File: config.mk
export PLATFORM = ihp-sg13g2
export DESIGN_NAME = chirp_phase_gen
export DESIGN_NICKNAME = d
export VERILOG_FILES = /design/src/rtl/chirp_phase_gen.sv
export SDC_FILE = /design/constraint.sdc
export NUM_CORES = 1
export LEC_CHECK = 0
export BUFFER_PORTS_ARGS = -buffer_cell sg13g2_buf_2
export CORE_ASPECT_RATIO = 1.25
export CORE_MARGIN = 20
export CORE_UTILIZATION = 41
export DETAILED_ROUTE_END_ITERATION = 8
export MAX_ROUTING_LAYER = Metal4
export PLACE_DENSITY_LB_ADDON = 0.08
export SYNTH_ARGS = -nofsm -noshare
export SYNTH_HDL_FRONTEND = slang
export SYNTH_SLANG_ARGS = --single-unit
File: constraint.sdc
create_clock -name clk -period 5.1 [get_ports clk]
set_clock_uncertainty 0.15 [all_clocks]
set_input_delay 1.02 -clock clk [delete_from_list [all_inputs] [get_ports clk]]
set_output_delay 1.02 -clock clk [all_outputs]
set_load 0.03 [all_outputs]
File: src/rtl/chirp_phase_gen.sv
// Linear-FM phase generator feeding sine_rom: phase accumulates a frequency word
// that itself ramps by a fixed step every sample, emitting top-M phase bits per strobe.
module chirp_phase_gen #(
  parameter int M     = 10,
  parameter int ACC_W = 32,
  parameter int CNT_W = 16
) (
  input  logic             clk,
  input  logic             rst,
  input  logic             start,
  input  logic             stop,
  input  logic [ACC_W-1:0] cfg_f_start,
  input  logic [ACC_W-1:0] cfg_f_step,
  input  logic [CNT_W-1:0] cfg_len,
  input  logic             cfg_repeat,
  input  logic             sample_en,
  output logic [M-1:0]     addr,
  output logic             addr_valid,
  output logic             busy,
  output logic             done
);

  typedef enum logic {IDLE, SWEEP} state_t;

  state_t           state_q, state_d;
  logic [ACC_W-1:0] phase_q, phase_d, freq_q, freq_d;
  logic [ACC_W-1:0] f_start_q, f_start_d, step_q, step_d;
  logic [CNT_W-1:0] cnt_q, cnt_d, len_q, len_d;
  logic             rpt_q, rpt_d;
  logic [M-1:0]     addr_q, addr_d;
  logic             addr_valid_q, addr_valid_d;
  logic             busy_q, busy_d;
  logic             done_q, done_d;
  logic             done_pend_q, done_pend_d;

  always_comb begin
    state_d      = state_q;
    phase_d      = phase_q;
    freq_d       = freq_q;
    f_start_d    = f_start_q;
    step_d       = step_q;
    cnt_d        = cnt_q;
    len_d        = len_q;
    rpt_d        = rpt_q;
    addr_d       = addr_q;
    addr_valid_d = 1'b0;
    busy_d       = busy_q;
    // done trails the last-sample edge by one cycle so addr_valid and done never coincide
    done_d       = done_pend_q;
    done_pend_d  = 1'b0;
    case (state_q)
      IDLE: begin
        if (start && !stop) begin
          f_start_d = cfg_f_start;
          step_d    = cfg_f_step;
          len_d     = cfg_len;
          rpt_d     = cfg_repeat;
          phase_d   = '0;
          freq_d    = cfg_f_start;
          cnt_d     = '0;
          if (cfg_len == '0) begin
            done_d = 1'b1;
          end else begin
            state_d = SWEEP;
            busy_d  = 1'b1;
          end
        end
      end
      SWEEP: begin
        if (stop) begin
          state_d = IDLE;
          busy_d  = 1'b0;
        end else if (sample_en) begin
          addr_d       = phase_q[ACC_W-1 -: M];
          addr_valid_d = 1'b1;
          phase_d      = phase_q + freq_q;
          freq_d       = freq_q + step_q;
          cnt_d        = cnt_q + CNT_W'(1);
          if (cnt_q == len_q - CNT_W'(1)) begin
            if (rpt_q) begin
              phase_d = '0;
              freq_d  = f_start_q;
              cnt_d   = '0;
            end else begin
              state_d     = IDLE;
              busy_d      = 1'b0;
              done_pend_d = 1'b1;
            end
          end
        end
      end
      default: state_d = IDLE;
    endcase
  end

  always_ff @(posedge clk or posedge rst) begin
    if (rst) begin
      state_q      <= IDLE;
      phase_q      <= '0;
      freq_q       <= '0;
      f_start_q    <= '0;
      step_q       <= '0;
      cnt_q        <= '0;
      len_q        <= '0;
      rpt_q        <= 1'b0;
      addr_q       <= '0;
      addr_valid_q <= 1'b0;
      busy_q       <= 1'b0;
      done_q       <= 1'b0;
      done_pend_q  <= 1'b0;
    end else begin
      state_q      <= state_d;
      phase_q      <= phase_d;
      freq_q       <= freq_d;
      f_start_q    <= f_start_d;
      step_q       <= step_d;
      cnt_q        <= cnt_d;
      len_q        <= len_d;
      rpt_q        <= rpt_d;
      addr_q       <= addr_d;
      addr_valid_q <= addr_valid_d;
      busy_q       <= busy_d;
      done_q       <= done_d;
      done_pend_q  <= done_pend_d;
    end
  end

  assign addr       = addr_q;
  assign addr_valid = addr_valid_q;
  assign busy       = busy_q;
  assign done       = done_q;

endmodule

==> results, run 1 <==
- Tracing the worst setup path back leads to its startpoint at len_q[0].
- The y dimension of the die is 291.9 µm.
- The slew of the pin with the lowest slew margin is 0.6712 ns.
- The startpoint of the lowest-slack register-to-register path is len_q[0].
- The routed layout has 9782 vias.
- The insertion delay of the later-clocked pin in the worst-skew pair is 0.38 ns.
- The number of antenna violations at the first check in global routing is 0.
- Summed over its instances, the top area cell type makes up 41.42% of the synthesized netlist area.
- VDD sags by at most 3.495 mV.
- The sequential share of power is 46.0%.
- In this run, synthesis produced a sequential element count of 176.
- The number of setup buffers added after CTS is 0.
- Of the total power, the share spent switching nets is 28.45%.
- For this run, the number of Yosys warnings is 1.
- The via count of the first global-routing pass is 10070.
- The remaining global-route overflow is 0.
- The final reports fail on max-fanout violations.
- The total DRC errors in the routed layout is 0.
- At the worst endpoint, the required time is 5.21 ns.
- Combinational cells account for 28.3% of the total power.
- Clock tree synthesis selected as its root buffer the cell sg13g2_buf_8.
- The number of CTS-inserted buffers is 49.
- The clock drives 176 sinks.
- In this run the most critical hold path is launched from addr[5].
- The share of the cycle needed by the critical path after routing is 60.83%.
- The cell total after placement is 1479.
- Tap insertion was completed with 0 tapcells.
- In this run the core area contains 65 standard-cell rows.
- The first-pass GRT wire length is 66280 µm.
- The congestion estimate from routability-driven global placement came to 0.5989.
- The detailed-route vias per instance is 6.335.
- The worst register-to-register path has a depth of 15.
- The post-route netlist has 9.845% of its cells at a drive strength greater than 1.
- The final hold violation count is 0.
- Data on the critical path arrives at its endpoint at 3.21 ns.
- The count of final max-slew check failures is 0.
- The power density normalized to cell area is 237.6 nW/µm².
- After clock tree synthesis, the clock-pin slew on the worst setup and hold paths is 0.03 ns.
- The area growth from synthesis to final layout is 11.19%.
- Once detail routing completed, the nets flagged for antenna violations numbered 0.
- The internal portion of the total power is 3933 µW.
- The run finished, with violations left.
- Setup violations remaining at the end of the flow were counted as 0.
- For this run, the total global-route usage over all layers was measured as 11.01%.
- A synthesized cell averages 15.10 µm².
- Based on the critical path, the design can be clocked at up to 322.3 MHz.
- The cell area after placement is 21560 µm².
- The die covers 70510 µm².
- Once the clock tree was built, the resizer swapped 0 gates to a different size.
- For this design the total switching power over the nets is 1564 µW.
- Summed over all layers, the routed wires come to 42500 µm.
- Detailed placement finished with a half-perimeter wire length of 33120 µm.
- The largest driver fanout on the critical path is 8.
- The number of antenna diodes in the final layout is 0.
- STA classifies the critical path startpoint as a flop.
- The pin count of the biggest net entering global routing is 17.
- In this run the tool buffered the top-level ports with 98 buffer cells.
- For the final routed database, the setup TNS stands at 0 ns.
- The flop-to-flop setup slack is 2.00 ns.
- The time the worst path needs with I/O delays and setup is 3.102 ns.
- Dividing the detail-routed wire length by the instance count gives 27.53 µm.
- The path type of the worst setup path is reg -> reg.
- The number of cells in the finished layout apart from fillers is 1544.
- The analysis attributes to cell leakage a power of 1.764 µW.
- The first TritonRoute pass finished after 5 iterations.
- The class of the most critical hold timing path is reg -> reg.
- TritonCTS built the clock tree.
- Once the floorplan was initialized, standard cells occupied 42.13% of the core.
- The hold path depth is 2.
- In this run the number of H-tree levels came out at 5.
- The endpoint identified for the worst register-to-register timing path is cnt_q[5].
- The maximum buffer depth of the clock tree is 3.
- The sequential-to-total area share from yosys stat is 41.42%.
- The cell accounting for the most synthesized area is sg13g2_dfrbpq_1.
- The number of cells produced by synthesis is 1379.
- The mapped netlist covers 20820 µm².
- The worst slew margin relative to its limit is 73.23%.
- The die extent in x is 241.5 µm.
- The share of total power in the clock network is 25.7%.
- Ranked by total cell area, the synthesized netlist is headed by sg13g2_dfrbpq_1, sg13g2_mux2_1, sg13g2_o21ai_1, sg13g2_nand2_1, sg13g2_xnor2_1.
- The number of top-level pins is 99.
- The capture endpoint of the worst hold path is addr[5].
- Power comes to 5499 µW.
- The count of routing violations after the opening detailed-route iteration is 486.
- Across the run, the number of max-cap violations was 0.
- The max-fanout violation count is 1.
- STA classifies the critical path endpoint as a flop.
- The summed area of non-filler cells in the final layout is 23150 µm².
- Setup repair after global routing left no endpoint under its margin.
- After floorplanning, the core was sized to cover 49420 µm².
- The net count after synthesis is 1465.
- The number of different library cells used by synthesis comes to 33.
- The count of hold buffers inserted by post-cts repair is 0.
- The net count of the finished layout is 1616.
[critical path: stages (launching register included)]
cell and delay [ns]:
sg13g2_dfrbpq_1 0.21, sg13g2_nor4_1 0.33, sg13g2_nand3b_1 0.14, sg13g2_and3_1 0.12, sg13g2_nor4_1 0.17, sg13g2_nand4_1 0.16, sg13g2_or4_1 0.24, sg13g2_nor3_1 0.24
sg13g2_buf_1 0.22, sg13g2_nand2b_1 0.18, sg13g2_buf_1 0.17, sg13g2_buf_1 0.19, sg13g2_buf_1 0.21, sg13g2_a21oi_1 0.08, sg13g2_o21ai_1 0.11, sg13g2_o21ai_1 0.05
[power by group through the flow]
| stage | Sequential [µW] | Combinational, µW | Clock, µW |
|---|---|---|---|
| floorplan | 2450 | 1350 | 0 |
| global route | 2570 | 1740 | 1490 |
| global placement | 2550 | 1540 | 0 |
| CTS | 2530 | 1560 | 1430 |
| detailed placement | 2550 | 1550 | 0 |
| finish | 2530 | 1550 | 1410 |
[cells in the mapped netlist]
| library cell | instances |
|---|---|
| sg13g2_buf_16 | 1 |
| sg13g2_nor3_1 | 35 |
| sg13g2_nor4_2 | 3 |
| sg13g2_xor2_1 | 37 |
| sg13g2_nand3_1 | 31 |
| sg13g2_buf_2 | 26 |
| sg13g2_nor4_1 | 22 |
| sg13g2_inv_1 | 57 |
| sg13g2_a22oi_1 | 22 |
| sg13g2_nand2_1 | 149 |
| sg13g2_and3_1 | 10 |
| sg13g2_buf_1 | 81 |
| sg13g2_or4_1 | 8 |
| sg13g2_dfrbpq_1 | 176 |
| sg13g2_and4_1 | 3 |
| sg13g2_a21o_1 | 30 |
| sg13g2_or2_1 | 26 |
| sg13g2_buf_4 | 2 |
| sg13g2_nor2_1 | 95 |
| sg13g2_xnor2_1 | 62 |
| sg13g2_or3_1 | 16 |
| sg13g2_a21oi_1 | 93 |
| sg13g2_nand3b_1 | 10 |
| sg13g2_nand2b_1 | 18 |
| sg13g2_buf_8 | 4 |
| sg13g2_and2_1 | 26 |
| sg13g2_nand2_2 | 1 |
| sg13g2_nor2b_1 | 30 |
| sg13g2_nor2b_2 | 1 |
| sg13g2_mux2_1 | 92 |
| sg13g2_a221oi_1 | 29 |
| sg13g2_o21ai_1 | 173 |
| sg13g2_nand4_1 | 10 |
[per-stage QoR]
step / setup slack (ns) / hold slack (ns) / utilization (%)
2_1_floorplan: 0.7321 / 0.09983 / -
3_3_place_gp: 1.989 / 0.1218 / 43.62
6_report: 1.998 / 0.1281 / 46.84
3_5_place_dp: 2.004 / 0.1261 / 43.62
5_1_grt: 1.714 / 0.1470 / 46.84
4_1_cts: 1.987 / 0.1340 / 46.84
[cells by family (layout without fill, tap and decap cells)]
logic type                Yosys count  after routing  synth area share, %
AOI/OAI and AO/OA                 347            347                16.59
DFF                               176            176                41.42
buffers and inverters             171            336                6.258
xor gates and xnor gates           99             99                6.903
and+or+nand+nor                   494            494                20.81
muxes                              92             92                8.019
[metal layers]
layer   track usage, %  routed length [µm]  vias to the layer above
Metal1               -                   -                     5214
Metal2           20.09               23620                     4441
Metal3           12.40               18060                      127
Metal4          0.1477                 816                        0
Metal5               -                   0                        -
[cell type report]
type | count | area, µm²
Fill cell | 2962 | 26270
Multi-Input combinational cell | 1032 | 10890
Sequential cell | 176 | 8622
Timing Repair Buffer | 214 | 1731
Clock buffer | 49 | 1504
Inverter | 57 | 310.3
Clock inverter | 16 | 87.09
[flip-flops by register name (all words and copies together) (netlist names)]
name and flops:
phase_q 32, done_pend_q 1, addr_valid 1, rpt_q 1, done 1, addr 10
cnt_q 16, step_q 32, busy 1, freq_q 32, state_q 1, len_q 16
f_start_q 32
[cells in the final DEF, fill, tap and decap left out, types with 62 or more instances in the layout]
master,Yosys,final
sg13g2_a21oi_1,93,93
sg13g2_buf_1,81,116
sg13g2_buf_2,26,98
sg13g2_dfrbpq_1,176,176
sg13g2_inv_1,57,73
sg13g2_mux2_1,92,92
sg13g2_nand2_1,149,149
sg13g2_nor2_1,95,95
sg13g2_o21ai_1,173,173
sg13g2_xnor2_1,62,62
[worst max-delay path by stage]
| stage | slack, ns | cells past startpoint | endpoint |
|---|---|---|---|
| 2_1_floorplan | 0.73 | 1 | addr[0] |
| 3_3_place_gp | 1.99 | 9 | cnt_q[7] |
| 3_5_place_dp | 2.00 | 15 | cnt_q[5] |
| 4_1_cts | 1.99 | 15 | cnt_q[5] |
| 5_1_grt | 1.71 | 15 | cnt_q[5] |
| 6_report | 2.00 | 15 | cnt_q[5] |
No activity file was read; power rests on OpenSTA's default activity.
==> run 2, diff against run 1 <==
clock period = 2.6 ns   (was 5.1 ns; I/O delays follow)
==> run 2 against run 1 <==
The flow still finishes with violations (max-fanout violations). Final cell count rose by 3.8%. Critical path depth unchanged. Maximum frequency is 26% higher. First-iteration DRC count increased by 2.9%. Clock-buffer cell count unchanged. Sequential share of layout area decreased by 1.1 points. Worst hold slack about the same. Routed wire length rose by 3.2%. Register-to-register slack got worse by 1.9 ns. Highest routed layer unchanged.
==> results, run 2 (synthesized netlist as in run 1, its figures left out) <==
- The sum of negative setup slack is 0 ns (unchanged).
- The first-pass GRT wire length is 67900 µm (+2.4%).
- The TritonCTS clock tree is done.
- The maximum buffer depth of the clock tree is 3 (unchanged).
- The number of iterations in the first detailed-routing pass is 5 (unchanged).
- The final hold violation count is 0 (unchanged).
- The number of inserted filler cells in the final layout came to 2997 (+1.2%).
- The total DRC errors in the routed layout is 0 (unchanged).
- The initial standard-cell utilization of the core is 42.13% (unchanged).
- The kind of end point of the critical path is a flop.
- The y dimension of the die is 291.9 µm (unchanged).
- The per-cell routed wire length is 27.38 µm (-0.55%).
- The via count of the first global-routing pass came to 10330 (+2.6%).
- The worst slew margin relative to its limit is 84.56% (+11 points).
- The timing-limited maximum frequency is 405.1 MHz (+26%).
- The max-fanout violation count is 1 (unchanged).
- The area growth from synthesis to final layout is 14.46%.
- The signal arrival time at the worst endpoint is 2.57 ns (-0.64 ns).
- The flow ran to the end, but the final reports show violations.
- The total clock sinks was 176 (unchanged).
- The placeable core area came to 49420 µm² (unchanged).
- The die area is 70510 µm² (unchanged).
- The number of antenna violations at the first check in global routing is 0 (unchanged).
- The depth of the most critical reg-to-reg path came to 15 (unchanged).
- The number of diodes is 0 (unchanged).
- The slew of the pin with the lowest slew margin was 0.3871 ns (-0.2841 ns).
- The leakage power was 1.717 µW (-2.7%).
- The maximum level of the CTS H-tree is 5 (unchanged).
- The net count of the finished layout is 1674 (+3.6%).
- The checks that failed: max-fanout violations.
- Traced cell by cell, the critical path runs through buf_2 > xnor2_1 > nor4_1 > o21ai_1 > a21oi_1 > a21oi_2 > buf_2 > or2_1 > buf_1 > a221oi_1 > nor3_1 > o21ai_1 > mux2_1 > o21ai_1 > a22oi_1.
- The class of the most critical hold timing path is reg -> reg.
- The remaining global-route overflow is 0 (unchanged).
- The largest driver fanout on the critical path was 5 (-3).
- The hold path depth is 2 (unchanged).
- The count of input and output buffers is 98 (unchanged).
- The time the worst path needs with I/O delays and setup is 2.468 ns (-0.6339 ns).
- The max-cap check violation count came to 0 (unchanged).
- The pin count of the biggest net entering global routing is 17 (unchanged).
- The count of routing violations after the opening detailed-route iteration is 500 (+2.9%).
- The worst setup path is of the reg -> reg kind.
- The die extent in x is 241.5 µm (unchanged).
- Leaving out fill and tap cells, the most frequent cells in the layout are sg13g2_dfrbpq_1, sg13g2_o21ai_1, sg13g2_nand2_1.
- The number of top-level pins came to 99 (unchanged).
- In this run the clock root is driven by a sg13g2_buf_8.
- The detailed-route vias per instance is 6.341 (about the same).
- The slowest stage of the critical path belongs to the cell sg13g2_dfrbpq_1.
- The number of routed nets with antenna violations is 0 (unchanged).
- The final wirelength came to 43860 µm (+3.2%).
- The number of cell rows is 65 (unchanged).
- The count of final max-slew check failures is 0 (unchanged).
- The commonest non-fill, non-tap cell in the layout is sg13g2_dfrbpq_1.
- The number of vias after detailed routing came to 10160 (+3.8%).
- The worst setup path is launched from a flop.
- The power density normalized to cell area is 458.6 nW/µm² (+93%).
- The share of final-layout standard cells stronger than drive strength 1 is 12.30% (+2.5 points).
- The insertion delay of the later-clocked pin in the worst-skew pair is 0.38 ns (about the same).
- The global-route total usage across every layer is 11.35% (+0.34 points).
- The data required time of the critical path is 2.70 ns (-2.51 ns).
- The final number of setup-violating endpoints was 0 (unchanged).
- The routability congestion estimate from global placement was 0.6027 (+0.63%).
- The number of CTS-inserted buffers came to 49 (unchanged).
- The share of the cycle needed by the critical path after routing came to 94.94% (+34 points).
- The clock-pin transition on the worst setup and hold timing paths was 0.03 ns (about the same).
- The count of hold buffers inserted by post-cts repair was 0 (unchanged).
- The post-detailed-placement half-perimeter wirelength is 34160 µm (+3.1%).
- The highest ir drop seen on vdd is 7.782 mV (+120%).
- The most numerous cell type found on the critical path is sg13g2_o21ai_1.
- The tapcell count was 0 (unchanged).
- The worst stage delay on the critical path is 0.23 ns (-0.10 ns).
- The overall power of the completed layout is 10930 µW (+99%).
run 2: cell count changes in the layout (fill, tap and decap cells not counted), moves of 3 or more:
cell | before | now
sg13g2_nor4_2 | 3 | 6
sg13g2_buf_1 | 116 | 138
sg13g2_nor4_1 | 22 | 19
sg13g2_buf_2 | 98 | 119
sg13g2_buf_4 | 0 | 9
sg13g2_buf_8 | 33 | 39
run 2: per-stage QoR:
| stage | hold WS [ns] | instances | utilization (%) | setup slack, ns | instance area, µm² |
|---|---|---|---|---|---|
| after floorplan | 0.09983 | 1379 | - | 0.2009 | 20820 |
| after global placement | 0.1213 | 1527 | 44.67 | 0.1139 | 22080 |
| after detailed placement | 0.1249 | 1527 | 44.67 | 0.04132 | 22080 |
| after CTS | 0.1132 | 1592 | 47.89 | 0.02713 | 23670 |
| after global routing | 0.1176 | 1602 | 48.22 | -0.02412 | 23830 |
| final | 0.1283 | 1602 | 48.22 | 0.1316 | 23830 |
run 2: metal layers:
layer,vias to the layer above,global-route usage [%],wire length (µm)
Metal2,4622,20.78,23620
Metal5,-,-,0
Metal4,0,0.1785,1364
Metal3,207,12.72,18870
Metal1,5329,-,-
run 2: final cells by class:
| class | count | area [µm²] | share of cell area [%] |
|---|---|---|---|
| multi-input cells | 1032 | 10950 | 45.95 |
| flip-flops and latches | 176 | 8622 | 36.19 |
| repair buffers | 272 | 2353 | 9.877 |
| clock buffers | 49 | 1504 | 6.313 |
| inverters | 57 | 312.1 | 1.310 |
| clock inverters | 16 | 87.09 | 0.3655 |
run 2: timing repair:
item                       in CTS  in global routing
gates resized for setup         0                 14
setup endpoints to repair       0                 77
setup buffers                   0                 10
run 2: worst max-delay path: cells and delay by family (launching register included):
family                    cells  cell delay (ns)
AOI/OAI and AO/OA             7             0.94
xor gates and xnor gates      1             0.11
buffers and inverters         3             0.36
DFF                           1             0.23
muxes                         1             0.19
and+or+nand+nor               3             0.36
run 2: final timing paths:
| path | start | to | slack [ns] |
|---|---|---|---|
| worst max-delay path | freq_q[7] | freq_q[25] | 0.13 |
| worst min-delay path | addr[8] | addr[8] | 0.13 |
| worst max register to register | freq_q[7] | freq_q[25] | 0.13 |
| worst min register to register | addr[8] | addr[8] | 0.13 |
| max in group asynchronous | rst | len_q[7] | 1.28 |
| min in group asynchronous | rst | f_start_q[8] | 0.45 |
run 2: report_power, final:
group / total, µW / switching [µW] / internal [µW]
Clock: 2790 / 942 / 1850
Sequential: 4970 / 479 / 4490
Combinational: 3170 / 1710 / 1460
Total: 10900 / 3130 / 7800
